### src/rtl/mult_rr_scheduler.sv
// Round-robin scheduler sharing one 4x4 signed sequential multiplier among NREQ requesters.
// Optional macro MULT_TIMEOUT_EN bounds WAIT to TIMEOUT cycles and raises a sticky err.
module mult_rr_scheduler #(
    parameter int NREQ    = 4,
    parameter int TIMEOUT = 15
) (
    input  logic                clk,
    input  logic                rst,
    input  logic [NREQ-1:0]     req,
    input  logic [4*NREQ-1:0]   x_in,
    input  logic [4*NREQ-1:0]   y_in,
    output logic [NREQ-1:0]     done,
    output logic [7:0]          z_out,
    output logic                busy,
    output logic                m_start,
    output logic [3:0]          m_x,
    output logic [3:0]          m_y,
    input  logic                m_valid,
    input  logic [7:0]          m_z,
    output logic                err
);

    localparam int IW = (NREQ > 1) ? $clog2(NREQ) : 1;

    typedef enum logic [1:0] {IDLE, ISSUE, WAIT, RESP} state_t;

    state_t             r_state;
    logic [IW-1:0]      r_ptr;
    logic [IW-1:0]      r_gidx;
    logic [NREQ-1:0]    r_done;
    logic [7:0]         r_z;
    logic               r_m_start;
    logic [3:0]         r_m_x;
    logic [3:0]         r_m_y;

    logic [3:0]         w_xa [NREQ];
    logic [3:0]         w_ya [NREQ];
    logic [IW-1:0]      w_gidx;
    logic [IW-1:0]      w_cand;
    logic [IW:0]        w_sum;
    logic [NREQ-1:0]    w_onehot;

    for (genvar i = 0; i < NREQ; i++) begin : g_ops
        assign w_xa[i] = x_in[4*i+3:4*i];
        assign w_ya[i] = y_in[4*i+3:4*i];
    end

    // Scan downward so the candidate closest above the pointer is written last and wins.
    always_comb begin
        w_gidx = '0;
        w_sum  = '0;
        w_cand = '0;
        for (int k = NREQ-1; k >= 0; k--) begin
            w_sum  = {1'b0, r_ptr} + (IW+1)'(k);
            w_cand = (w_sum >= (IW+1)'(NREQ)) ? IW'(w_sum - (IW+1)'(NREQ)) : IW'(w_sum);
            if (req[w_cand]) w_gidx = w_cand;
        end
    end

    always_comb begin
        w_onehot         = '0;
        w_onehot[r_gidx] = 1'b1;
    end

`ifdef MULT_TIMEOUT_EN
    localparam int CW = $clog2(TIMEOUT+1);
    logic [CW-1:0] r_cnt;
    logic          r_err;
`endif

    always_ff @(posedge clk or negedge rst) begin
        if (!rst) begin
            r_state   <= IDLE;
            r_ptr     <= '0;
            r_gidx    <= '0;
            r_done    <= '0;
            r_z       <= '0;
            r_m_start <= 1'b0;
            r_m_x     <= '0;
            r_m_y     <= '0;
`ifdef MULT_TIMEOUT_EN
            r_cnt     <= '0;
            r_err     <= 1'b0;
`endif
        end else begin
            case (r_state)
                IDLE: begin
                    if (|req) begin
                        r_gidx    <= w_gidx;
                        r_m_x     <= w_xa[w_gidx];
                        r_m_y     <= w_ya[w_gidx];
                        r_m_start <= 1'b1;
                        r_state   <= ISSUE;
                    end
                end
                ISSUE: begin
                    r_m_start <= 1'b0;
`ifdef MULT_TIMEOUT_EN
                    r_cnt     <= '0;
`endif
                    r_state   <= WAIT;
                end
                WAIT: begin
                    if (m_valid) begin
                        r_z     <= m_z;
                        r_done  <= w_onehot;
                        r_state <= RESP;
                    end
`ifdef MULT_TIMEOUT_EN
                    // Abort on the TIMEOUT-th silent WAIT cycle; requester still gets done.
                    else if (r_cnt == CW'(TIMEOUT-1)) begin
                        r_z     <= '0;
                        r_err   <= 1'b1;
                        r_done  <= w_onehot;
                        r_state <= RESP;
                    end else begin
                        r_cnt   <= r_cnt + 1'b1;
                    end
`endif
                end
                RESP: begin
                    r_done  <= '0;
                    r_ptr   <= (r_gidx == IW'(NREQ-1)) ? '0 : r_gidx + 1'b1;
                    r_state <= IDLE;
                end
                default: r_state <= IDLE;
            endcase
        end
    end

    assign done    = r_done;
    assign z_out   = r_z;
    assign busy    = (r_state != IDLE);
    assign m_start = r_m_start;
    assign m_x     = r_m_x;
    assign m_y     = r_m_y;

`ifdef MULT_TIMEOUT_EN
    assign err = r_err;
`else
    assign err = 1'b0;
`endif

endmodule

### config.mk
export PLATFORM = asap7
export DESIGN_NAME = mult_rr_scheduler
export DESIGN_NICKNAME = d
export VERILOG_FILES = /design/src/rtl/mult_rr_scheduler.sv
export SDC_FILE = /design/constraint.sdc
export NUM_CORES = 1
export LEC_CHECK = 0
export ABC_AREA = 0
export BUFFER_PORTS_ARGS = -buffer_cell BUFx4_ASAP7_75t_R
export CORE_ASPECT_RATIO = 0.6
export CORE_UTILIZATION = 46
export CORNER = BC
export CTS_CLUSTER_DIAMETER = 5
export DETAILED_ROUTE_END_ITERATION = 16
export PLACE_DENSITY = 0.78
export SLEW_MARGIN = 20
export SYNTH_ARGS = -nofsm -noshare
export SYNTH_HDL_FRONTEND = slang
export SYNTH_SLANG_ARGS = --single-unit
### constraint.sdc
# times in ps, capacitances in fF
create_clock -name clk -period 180 [get_ports clk]
set_clock_uncertainty 10 [all_clocks]
set_input_delay 9 -clock clk [delete_from_list [all_inputs] [get_ports clk]]
set_output_delay 9 -clock clk [all_outputs]
set_load 2 [all_outputs]
==> metrics.csv, run 1 <==
metric,value,unit
status,"complete, but fails checks",
failing checks,negative setup slack,
detailed-router iteration count before antenna repair,3,
Hold Crit Start,req[3],
layout cell share with drive strength beyond 1,52.1,%
fill cell count,263,
worst rel slew slack,71.9,%
I/O pins,70,
Tot GR Track Use,8.96,%
"most common cell after layout, fill and taps aside",BUFx4,
CP max-delay cell,DFFASRHQNx1,
post-synthesis sequential area ratio,42.4,%
Synth-to-Final Area Change,52.2,%
setup tns final,-51.6,ps
Die ar.,86.4,sq um
Max-cap violations,0,
Crit Path Max Fanout,8,
Bufs on Longest Clock Path,2,
Routed Antenna Nets,0,
maximum VDD drop,15.5,mV
CP arrival,216,ps
final wirelength,623,microns
DP Worst Slack,-4.24,ps
largest net degree at the start of global routing,28,
post-route clock period utilization,104,%
fmax,5.34,GHz
unrepaired setup endpoints after global routing,true,
CP Launch Point,r_ptr[1]$_DFFE_PN0P_,
synthesized cell area,24.1,sq um
worst reg2reg startpoint,r_ptr[1]$_DFFE_PN0P_,
Horiz. Die Dim,11.4,microns
Via density,6.39,
Worst R2R Setup Slack,-7,ps
# rows,20,
Hold Path Stages,4,
Final Util,73.3,%
post-CTS setup repair buffer count,0,
R2R cell count,5,
CP endpoint kind,register,
ANT cells,0,
first-pass GRT wire length,1.00,mm
initial drt markers,46,
crit-path max cell delay,57,ps
# nets final,363,
DIE HEIGHT,7.61,microns
final worst slack,-7.21,ps
Tmin final,187,ps
Synth Warn #,1,
pin slew with the least headroom to its limit,90.0,ps
routability cong.,0.575,
Pwr per Cell Area,42800,mW/mm^2
number of CTS-inserted buffers,3,
Clock transition at path regs,35,ps
vias after detailed routing,2269,
clk sinks,27,
#FFs+latches synth,27,
CP dominant cell by count,AO21x2,
Synth Instances,179,
CP startpoint kind,register,
"CP delay by family, top",compound AO/OA/AOI/OAI gates,
Core Area,50.2,sq um
IO buf count,68,
CTS tree,done,
Final Setup Violations,8,
WS Path Type,reg -> reg,
Clock Latency Late Sink,38,ps
Power Total,0.00157,W
dpl hpwl,429,microns
Slew Limit Fails,0,
"Distinct cells, synth",24,
syn_area_per_cell,0.135,sq um
Critical Path RT,209,ps
Hold Fails Final Rpt,0,
Worst Hold Class,in -> reg,
vias in the first global route,2209,
H-tree levels,1,
leak pwr,18.8,nW
Buf/Inv on CP,1,
Residual DRC,0,
CTS root buf,BUFx2,
worst path cell trace,INVx1 -> AO221x2 -> AO21x2 -> AO221x1 -> AO21x2,
most frequent cells in the layout,"BUFx4, BUFx2, INVx1, DFFASRHQNx1, TIEHIx1",
grt ovf,0,
Hold Crit Endpoint,r_gidx[0]$_DFFE_PN0P_,
RR Endpoint,m_x[2]$_DFFE_PN0P_,
initial core utilization,48.1,%
routed wirelength normalized by instance count,1.75,microns
==> cell families after synthesis <==
family                 after synthesis  synth area share [%]
AO/OA/AOI/OAI                       62                  30.2
AND/OR/NAND/NOR                     47                  17.1
buffers and inverters               39                  8.57
flip-flops                          27                  42.4
XOR/XNOR                             2                  1.33
other                                2                 0.362
==> where the power goes <==
part / internal (W) / total [W] / switching [W] / leakage, nW
registers: 0.000385 / 0.000475 / 0.0000891 / 3.11
logic: 0.000556 / 0.00100 / 0.000444 / 15.5
clock network: 0.0000270 / 0.0000984 / 0.0000714 / 0.196
==> layer usage <==
metal	vias up	wire [microns]	GRT usage, %
M1	864	-	-
M2	1172	215	20.2
M3	176	283	17.0
M4	57	65	2.32
M5	0	59	4.80
M6	0	0	0
M7	-	0	0
==> cell type report <==
type | instances | area [sq um] | share of cell area (%)
Tie cell | 28 | 1.22 | 3.33
Clock inverter | 1 | 0.0875 | 0.238
Sequential cell | 27 | 10.2 | 27.8
Timing Repair Buffer | 114 | 10.5 | 28.6
Multi-Input combinational cell | 112 | 12.0 | 32.6
Inverter | 30 | 1.31 | 3.57
Clock buffer | 3 | 0.219 | 0.595
Tap cell | 40 | 1.17 | 3.17
==> synth_stat cells (all sizes together) <==
library cell | number | area (sq um)
AND2 | 16 | 1.40
AND3 | 2 | 0.190
AO21 | 21 | 1.95
AO22 | 1 | 0.131
AO221 | 19 | 2.77
AO32 | 4 | 0.467
AOI21 | 2 | 0.233
BUF | 9 | 0.758
DFFASRHQN | 27 | 10.2
INV | 30 | 1.31
NAND2 | 6 | 0.525
NOR2 | 19 | 1.66
OA21 | 1 | 0.102
OA211 | 10 | 1.17
OAI21 | 4 | 0.467
OR2 | 3 | 0.262
OR4 | 1 | 0.102
TIEHI | 1 | 0.0437
TIELO | 1 | 0.0437
XOR2 | 2 | 0.321
==> registers in the layout, summed over array words and instances, names as in the netlist <==
name / flops
done: 4
m_start: 1
m_x: 4
m_y: 4
r_gidx: 2
r_ptr: 2
r_state: 2
z_out: 8
==> worst reg2reg max path, stage by stage, from the launching register on <==
cell and delay, ps:
DFFASRHQNx1 57, INVx1 14, AO221x2 35, AO21x2 29, AO221x1 26, AO21x2 18
==> worst max-delay path by stage <==
stage,end,slack [ps],cells after the start
4_1_cts,m_x[2]$_DFFE_PN0P_,-5,5
2_1_floorplan,m_x[0]$_DFFE_PN0P_,5,5
3_5_place_dp,m_x[2]$_DFFE_PN0P_,-4,5
5_1_grt,m_x[2]$_DFFE_PN0P_,-12,5
6_report,m_x[2]$_DFFE_PN0P_,-7,5
3_3_place_gp,m_y[0]$_DFFE_PN0P_,-3,5
==> metrics by stage <==
stage	cell area, sq um	std cells	hold slack (ps)
floorplan	25.3	205	-17.9
global placement	33.4	312	6.85
detailed placement	33.4	312	8.16
CTS	36.7	354	1.23
global route	36.8	355	2.44
finish	36.8	355	2.87
==> repair_timing <==
item / 4_1_cts / 5_1_grt
cloned: 1 / 1
pin swaps: 3 / 2
endpoints found under the setup margin: 8 / 11
hold buffers: 37 / 0
endpoints found under the hold margin: 48 / 0
gates resized for setup: 4 / 1
(Power assumes the default switching activity.)
==> run 2: changes to the inputs <==
- CELL_PAD_IN_SITES_DETAIL_PLACEMENT: default -> 2
- CELL_PAD_IN_SITES_GLOBAL_PLACEMENT: default -> 2
- CORE_MARGIN: default -> 1
- CORE_UTILIZATION: 46 -> 28
- PLACE_DENSITY: 0.78 -> 0.77
==> metrics.csv, run 2 (same netlist as run 1, synthesis figures left out) <==
metric,value,unit
status,"complete, but fails checks",
failing checks,negative setup slack,
Clock power frac,9.0,%
H-tree levels,1,
sequential power share,28.8,%
routed wirelength normalized by instance count,1.94,microns
Synth-to-Final Area Change,55.1,%
clk sinks,27,
largest net degree at the start of global routing,28,
Clock transition at path regs,22,ps
Pwr per Cell Area,44100,mW/mm^2
Hold Fails Final Rpt,0,
R2R cell count,5,
# rows,26,
Via density,6.19,
IO buf count,68,
NetSw,0.000612,W
Crit Path Max Fanout,8,
leak pwr,19.2,nW
max reg flops,8,
CP dominant cell by count,AO21x2,
Internal,0.00104,W
CTS tree,done,
maximum VDD drop,7.72,mV
final wirelength,715,microns
unrepaired setup endpoints after global routing,true,
DIE HEIGHT,9.19,microns
Critical Path RT,209,ps
most frequent cells in the layout,"BUFx4, BUFx2, INVx1, DFFASRHQNx1, TIEHIx1",
initial drt markers,65,
worst path cell trace,INVx1 -> AO221x2 -> AO21x2 -> AO221x1 -> AO21x2,
DP Worst Slack,-5.33,ps
worst rel slew slack,68.1,%
Residual DRC,0,
Placed Cells,325,
Clock Latency Late Sink,42,ps
Die ar.,129,sq um
initial core utilization,28.8,%
Core Area,83.8,sq um
Final Non-Filler Cells,368,
Worst setup endpoint,m_x[3]$_DFFE_PN0P_,
fill cell count,570,
Worst R2R Setup Slack,-10,ps
crit-path max cell delay,56,ps
combinational cell fraction of total power,62.2,%
Max-cap violations,0,
Reg area,10.2,sq um
Sw Share,37.1,%
layout cell share with drive strength beyond 1,52.5,%
Worst Hold Class,in -> reg,
dpl hpwl,525,microns
# nets final,364,
CP Launch Point,r_ptr[1]$_DFFE_PN0P_,
fmax,5.27,GHz
first-pass GRT wire length,1.12,mm
ANT cells,0,
Slew Limit Fails,0,
post-route clock period utilization,105,%
routability cong.,0.531,
Routed Antenna Nets,0,
CP endpoint kind,register,
final worst slack,-9.76,ps
Horiz. Die Dim,14.0,microns
worst reg2reg startpoint,r_ptr[1]$_DFFE_PN0P_,
CP arrival,219,ps
CTS root buf,BUFx4,
number of CTS-inserted buffers,3,
Bufs on Longest Clock Path,2,
vias in the first global route,2264,
vias after detailed routing,2278,
CP max-delay cell,DFFASRHQNx1,
detailed-router iteration count before antenna repair,3,
Tmin final,190,ps
grt ovf,0,
CP startpoint kind,register,
Final Setup Violations,8,
I/O pins,70,
multi-input logic area,12.0,sq um
RR Endpoint,m_x[3]$_DFFE_PN0P_,
"most common cell after layout, fill and taps aside",BUFx4,
pin slew with the least headroom to its limit,102,ps
Tot GR Track Use,6.79,%
WS Path Type,reg -> reg,
post-CTS setup repair buffer count,0,
## run 2: cell count changes in the layout (fill, tap and decap cells not counted), sizes merged
cell,delta
INV,-1
BUF,+2
## run 2: worst min-delay path by stage
stage                        start                     to  cells past startpoint  slack, ps
after floorplan                rst    done[0]$_DFFE_PN0P_                      0        -18
after global placement         rst   z_out[2]$_DFFE_PN0P_                      1          9
after detailed placement       rst   z_out[2]$_DFFE_PN0P_                      1          9
after CTS                   req[3]  r_gidx[0]$_DFFE_PN0P_                      4          2
after global routing      x_in[12]     m_x[0]$_DFFE_PN0P_                      4          3
final                     y_in[15]     m_y[3]$_DFFE_PN0P_                      4          3
## run 2: critical path, delay by kind of cell, from the launching register on
kind	cells	cell delay, ps
AO/OA/AOI/OAI	4	105
buffers and inverters	1	14
flip-flops	1	56
## run 2: layer usage
metal	share of wire [%]	GRT usage, %	routed length, microns
M5	4.5	2.02	32
M7	0	0	0
M6	0	0	0
M4	8.7	2.29	62
M2	42	16.2	301
M3	44	12.6	318
## run 2: cell type report
| class | count | area share, % |
|---|---|---|
| repair buffers | 115 | 28.4 |
| flip-flops and latches | 27 | 27.3 |
| tie cells | 28 | 3.27 |
| inverters | 30 | 3.50 |
| multi-input cells | 112 | 32.0 |
| well taps | 52 | 4.05 |
| clock buffers | 4 | 1.44 |
## run 2: power groups by stage
stage | Clock, W | Combinational, W | Sequential (W)
3_3_place_gp | 0 | 0.000942 | 0.000478
4_1_cts | 0.000153 | 0.00102 | 0.000474
3_5_place_dp | 0 | 0.000949 | 0.000482
5_1_grt | 0.000156 | 0.00107 | 0.000482
2_1_floorplan | 0 | 0.000653 | 0.000477
6_report | 0.000148 | 0.00103 | 0.000475
## run 2: repair_timing
item	CTS	global route
resized for setup	5	2
gates cloned	1	1
pin swaps	11	9
hold endpoints to repair	47	0
hold buffers	37	0
setup endpoints to repair	8	12
## run 2: stage by stage
stage	cell area [sq um]	util (%)	TNS (ps)	total power (W)	hold WS, ps
2_1_floorplan	25.3	-	0	0.00113	-17.9
3_3_place_gp	33.9	40.4	-21.1	0.00142	9.09
3_5_place_dp	33.9	40.4	-40.8	0.00143	9.12
4_1_cts	37.4	44.6	-39.5	0.00165	2.24
5_1_grt	37.5	44.7	-89.1	0.00171	3.22
6_report	37.5	44.7	-72.2	0.00165	3.32
==> run 3: changes to the inputs <==
- PLACE_DENSITY: 0.77 -> 0.82
- SETUP_SLACK_MARGIN: default -> 30.0
==> metrics.csv, run 3 (same netlist as run 1, synthesis figures left out) <==
metric,value,unit
status,"complete, but fails checks",
failing checks,negative setup slack,
Final Non-Filler Cells,377,
Slew Limit Fails,0,
final instance area,38.8,sq um
ANT cells,0,
clk sinks,27,
Clock Latency Late Sink,42,ps
sequential power share,27.8,%
pin slew with the least headroom to its limit,93.3,ps
initial drt markers,81,
vias in the first global route,2346,
Pwr per Cell Area,43800,mW/mm^2
CP arrival,218,ps
unrepaired setup endpoints after global routing,true,
# nets final,373,
CTS root buf,BUFx4,
final wirelength,829,microns
layout cell share with drive strength beyond 1,54.8,%
Hold Fails Final Rpt,0,
number of CTS-inserted buffers,3,
Die ar.,129,sq um
Clock power frac,7.1,%
area of placed instances,33.9,sq um
routed wirelength normalized by instance count,2.20,microns
first-pass GRT wire length,1.21,mm
IO buf count,68,
Residual DRC,0,
Sw Share,38.7,%
H-tree levels,1,
max reg flops,8,
Core Area,83.8,sq um
Tmin final,189,ps
CP startpoint kind,register,
grt ovf,0,
Crit Path Max Fanout,8,
leak pwr,20.4,nW
CTS tree,done,
worst rel slew slack,70.8,%
Final Util,46.3,%
Placed Cells,324,
vias after detailed routing,2448,
fill cell count,550,
Horiz. Die Dim,14.0,microns
initial core utilization,28.8,%
final worst slack,-8.53,ps
Internal,0.00104,W
Clock transition at path regs,24,ps
Routed Antenna Nets,0,
I/O pins,70,
detailed-router iteration count before antenna repair,4,
Max-cap violations,0,
# rows,26,
Worst R2R Setup Slack,-9,ps
CP endpoint kind,register,
NetSw,0.000657,W
Worst Hold Class,in -> reg,
"most common cell after layout, fill and taps aside",BUFx4,
Bufs on Longest Clock Path,2,
DP Worst Slack,-5.58,ps
maximum VDD drop,6.16,mV
Critical Path RT,210,ps
WS Path Type,reg -> reg,
Final Setup Violations,8,
Tot GR Track Use,7.45,%
Synth-to-Final Area Change,60.8,%
fmax,5.30,GHz
most frequent cells in the layout,"BUFx4, BUFx2, INVx1, DFFASRHQNx1, TIEHIx1",
dpl hpwl,532,microns
post-route clock period utilization,105,%
DIE HEIGHT,9.19,microns
largest net degree at the start of global routing,28,
Via density,6.49,
combinational cell fraction of total power,65.1,%
routability cong.,0.510,
==> run 3: cell count changes in the layout (fill, tap and decap cells not counted), sizes merged <==
cell	previous run	this run
INV	30	31
OA211	10	11
AND3	2	5
BUF	119	123
==> run 3: path summary, 6_finish.rpt <==
kind                       depth (start not counted)                    to                  from
setup / recovery                                   6    m_y[3]$_DFFE_PN0P_  r_ptr[1]$_DFFE_PN0P_
hold / removal                                     4    m_x[2]$_DFFE_PN0P_               x_in[6]
setup reg to reg                                   6    m_y[3]$_DFFE_PN0P_  r_ptr[1]$_DFFE_PN0P_
hold reg to reg                                    2   done[0]$_DFFE_PN0P_   done[0]$_DFFE_PN0P_
max in group asynchronous                          4   done[2]$_DFFE_PN0P_                   rst
min in group asynchronous                          4  z_out[6]$_DFFE_PN0P_                   rst
==> run 3: routing by layer <==
metal / global-route usage [%] / wire length (microns)
M3: 14.1 / 377
M6: 0 / 0
M7: 0 / 0
M4: 1.80 / 65
M5: 3.13 / 52
M2: 17.3 / 333
==> run 3: repair_timing <==
item / CTS / global route
hold endpoints to repair: 47 / 0
setup buffers: 5 / 2
gates resized for setup: 7 / 7
gates cloned: 3 / 2
pin swaps: 6 / 6
setup endpoints to repair: 24 / 16
hold buffers: 37 / 0
==> run 3: critical path: stages (launching register included) <==
cell	delay, ps
DFFASRHQNx1	46
BUFx3	18
OAI21x1	8
AO221x2	32
OA211x2	29
AO221x1	23
AO21x2	17
==> run 3: per-stage QoR <==
step / power, W / setup TNS [ps] / hold slack, ps
finish: 0.00170 / -52.4 / 2.49
global placement: 0.00142 / -4.95 / 8.68
CTS: 0.00164 / -29.4 / 2.33
floorplan: 0.00116 / 0 / -17.9
global route: 0.00176 / -62.8 / 2.23
detailed placement: 0.00143 / -40.1 / 9.11
==> run 3: power by group through the flow <==
stage	clock network [W]	registers, W	logic [W]
global route	0.000127	0.000479	0.00115
CTS	0.000122	0.000471	0.00104
detailed placement	0	0.000483	0.000952
floorplan	0	0.000479	0.000679
global placement	0	0.000480	0.000942
finish	0.000121	0.000473	0.00111
==> run 3: area by class of cell <==
cell class,count,area (sq um),area share [%]
Timing Repair Buffer,120,11.2,28.9
Sequential cell,27,10.2,26.4
Clock inverter,1,0.0875,0.225
Tie cell,28,1.22,3.16
Clock buffer,3,0.306,0.789
Tap cell,52,1.52,3.91
Multi-Input combinational cell,116,12.9,33.2
Inverter,30,1.37,3.53
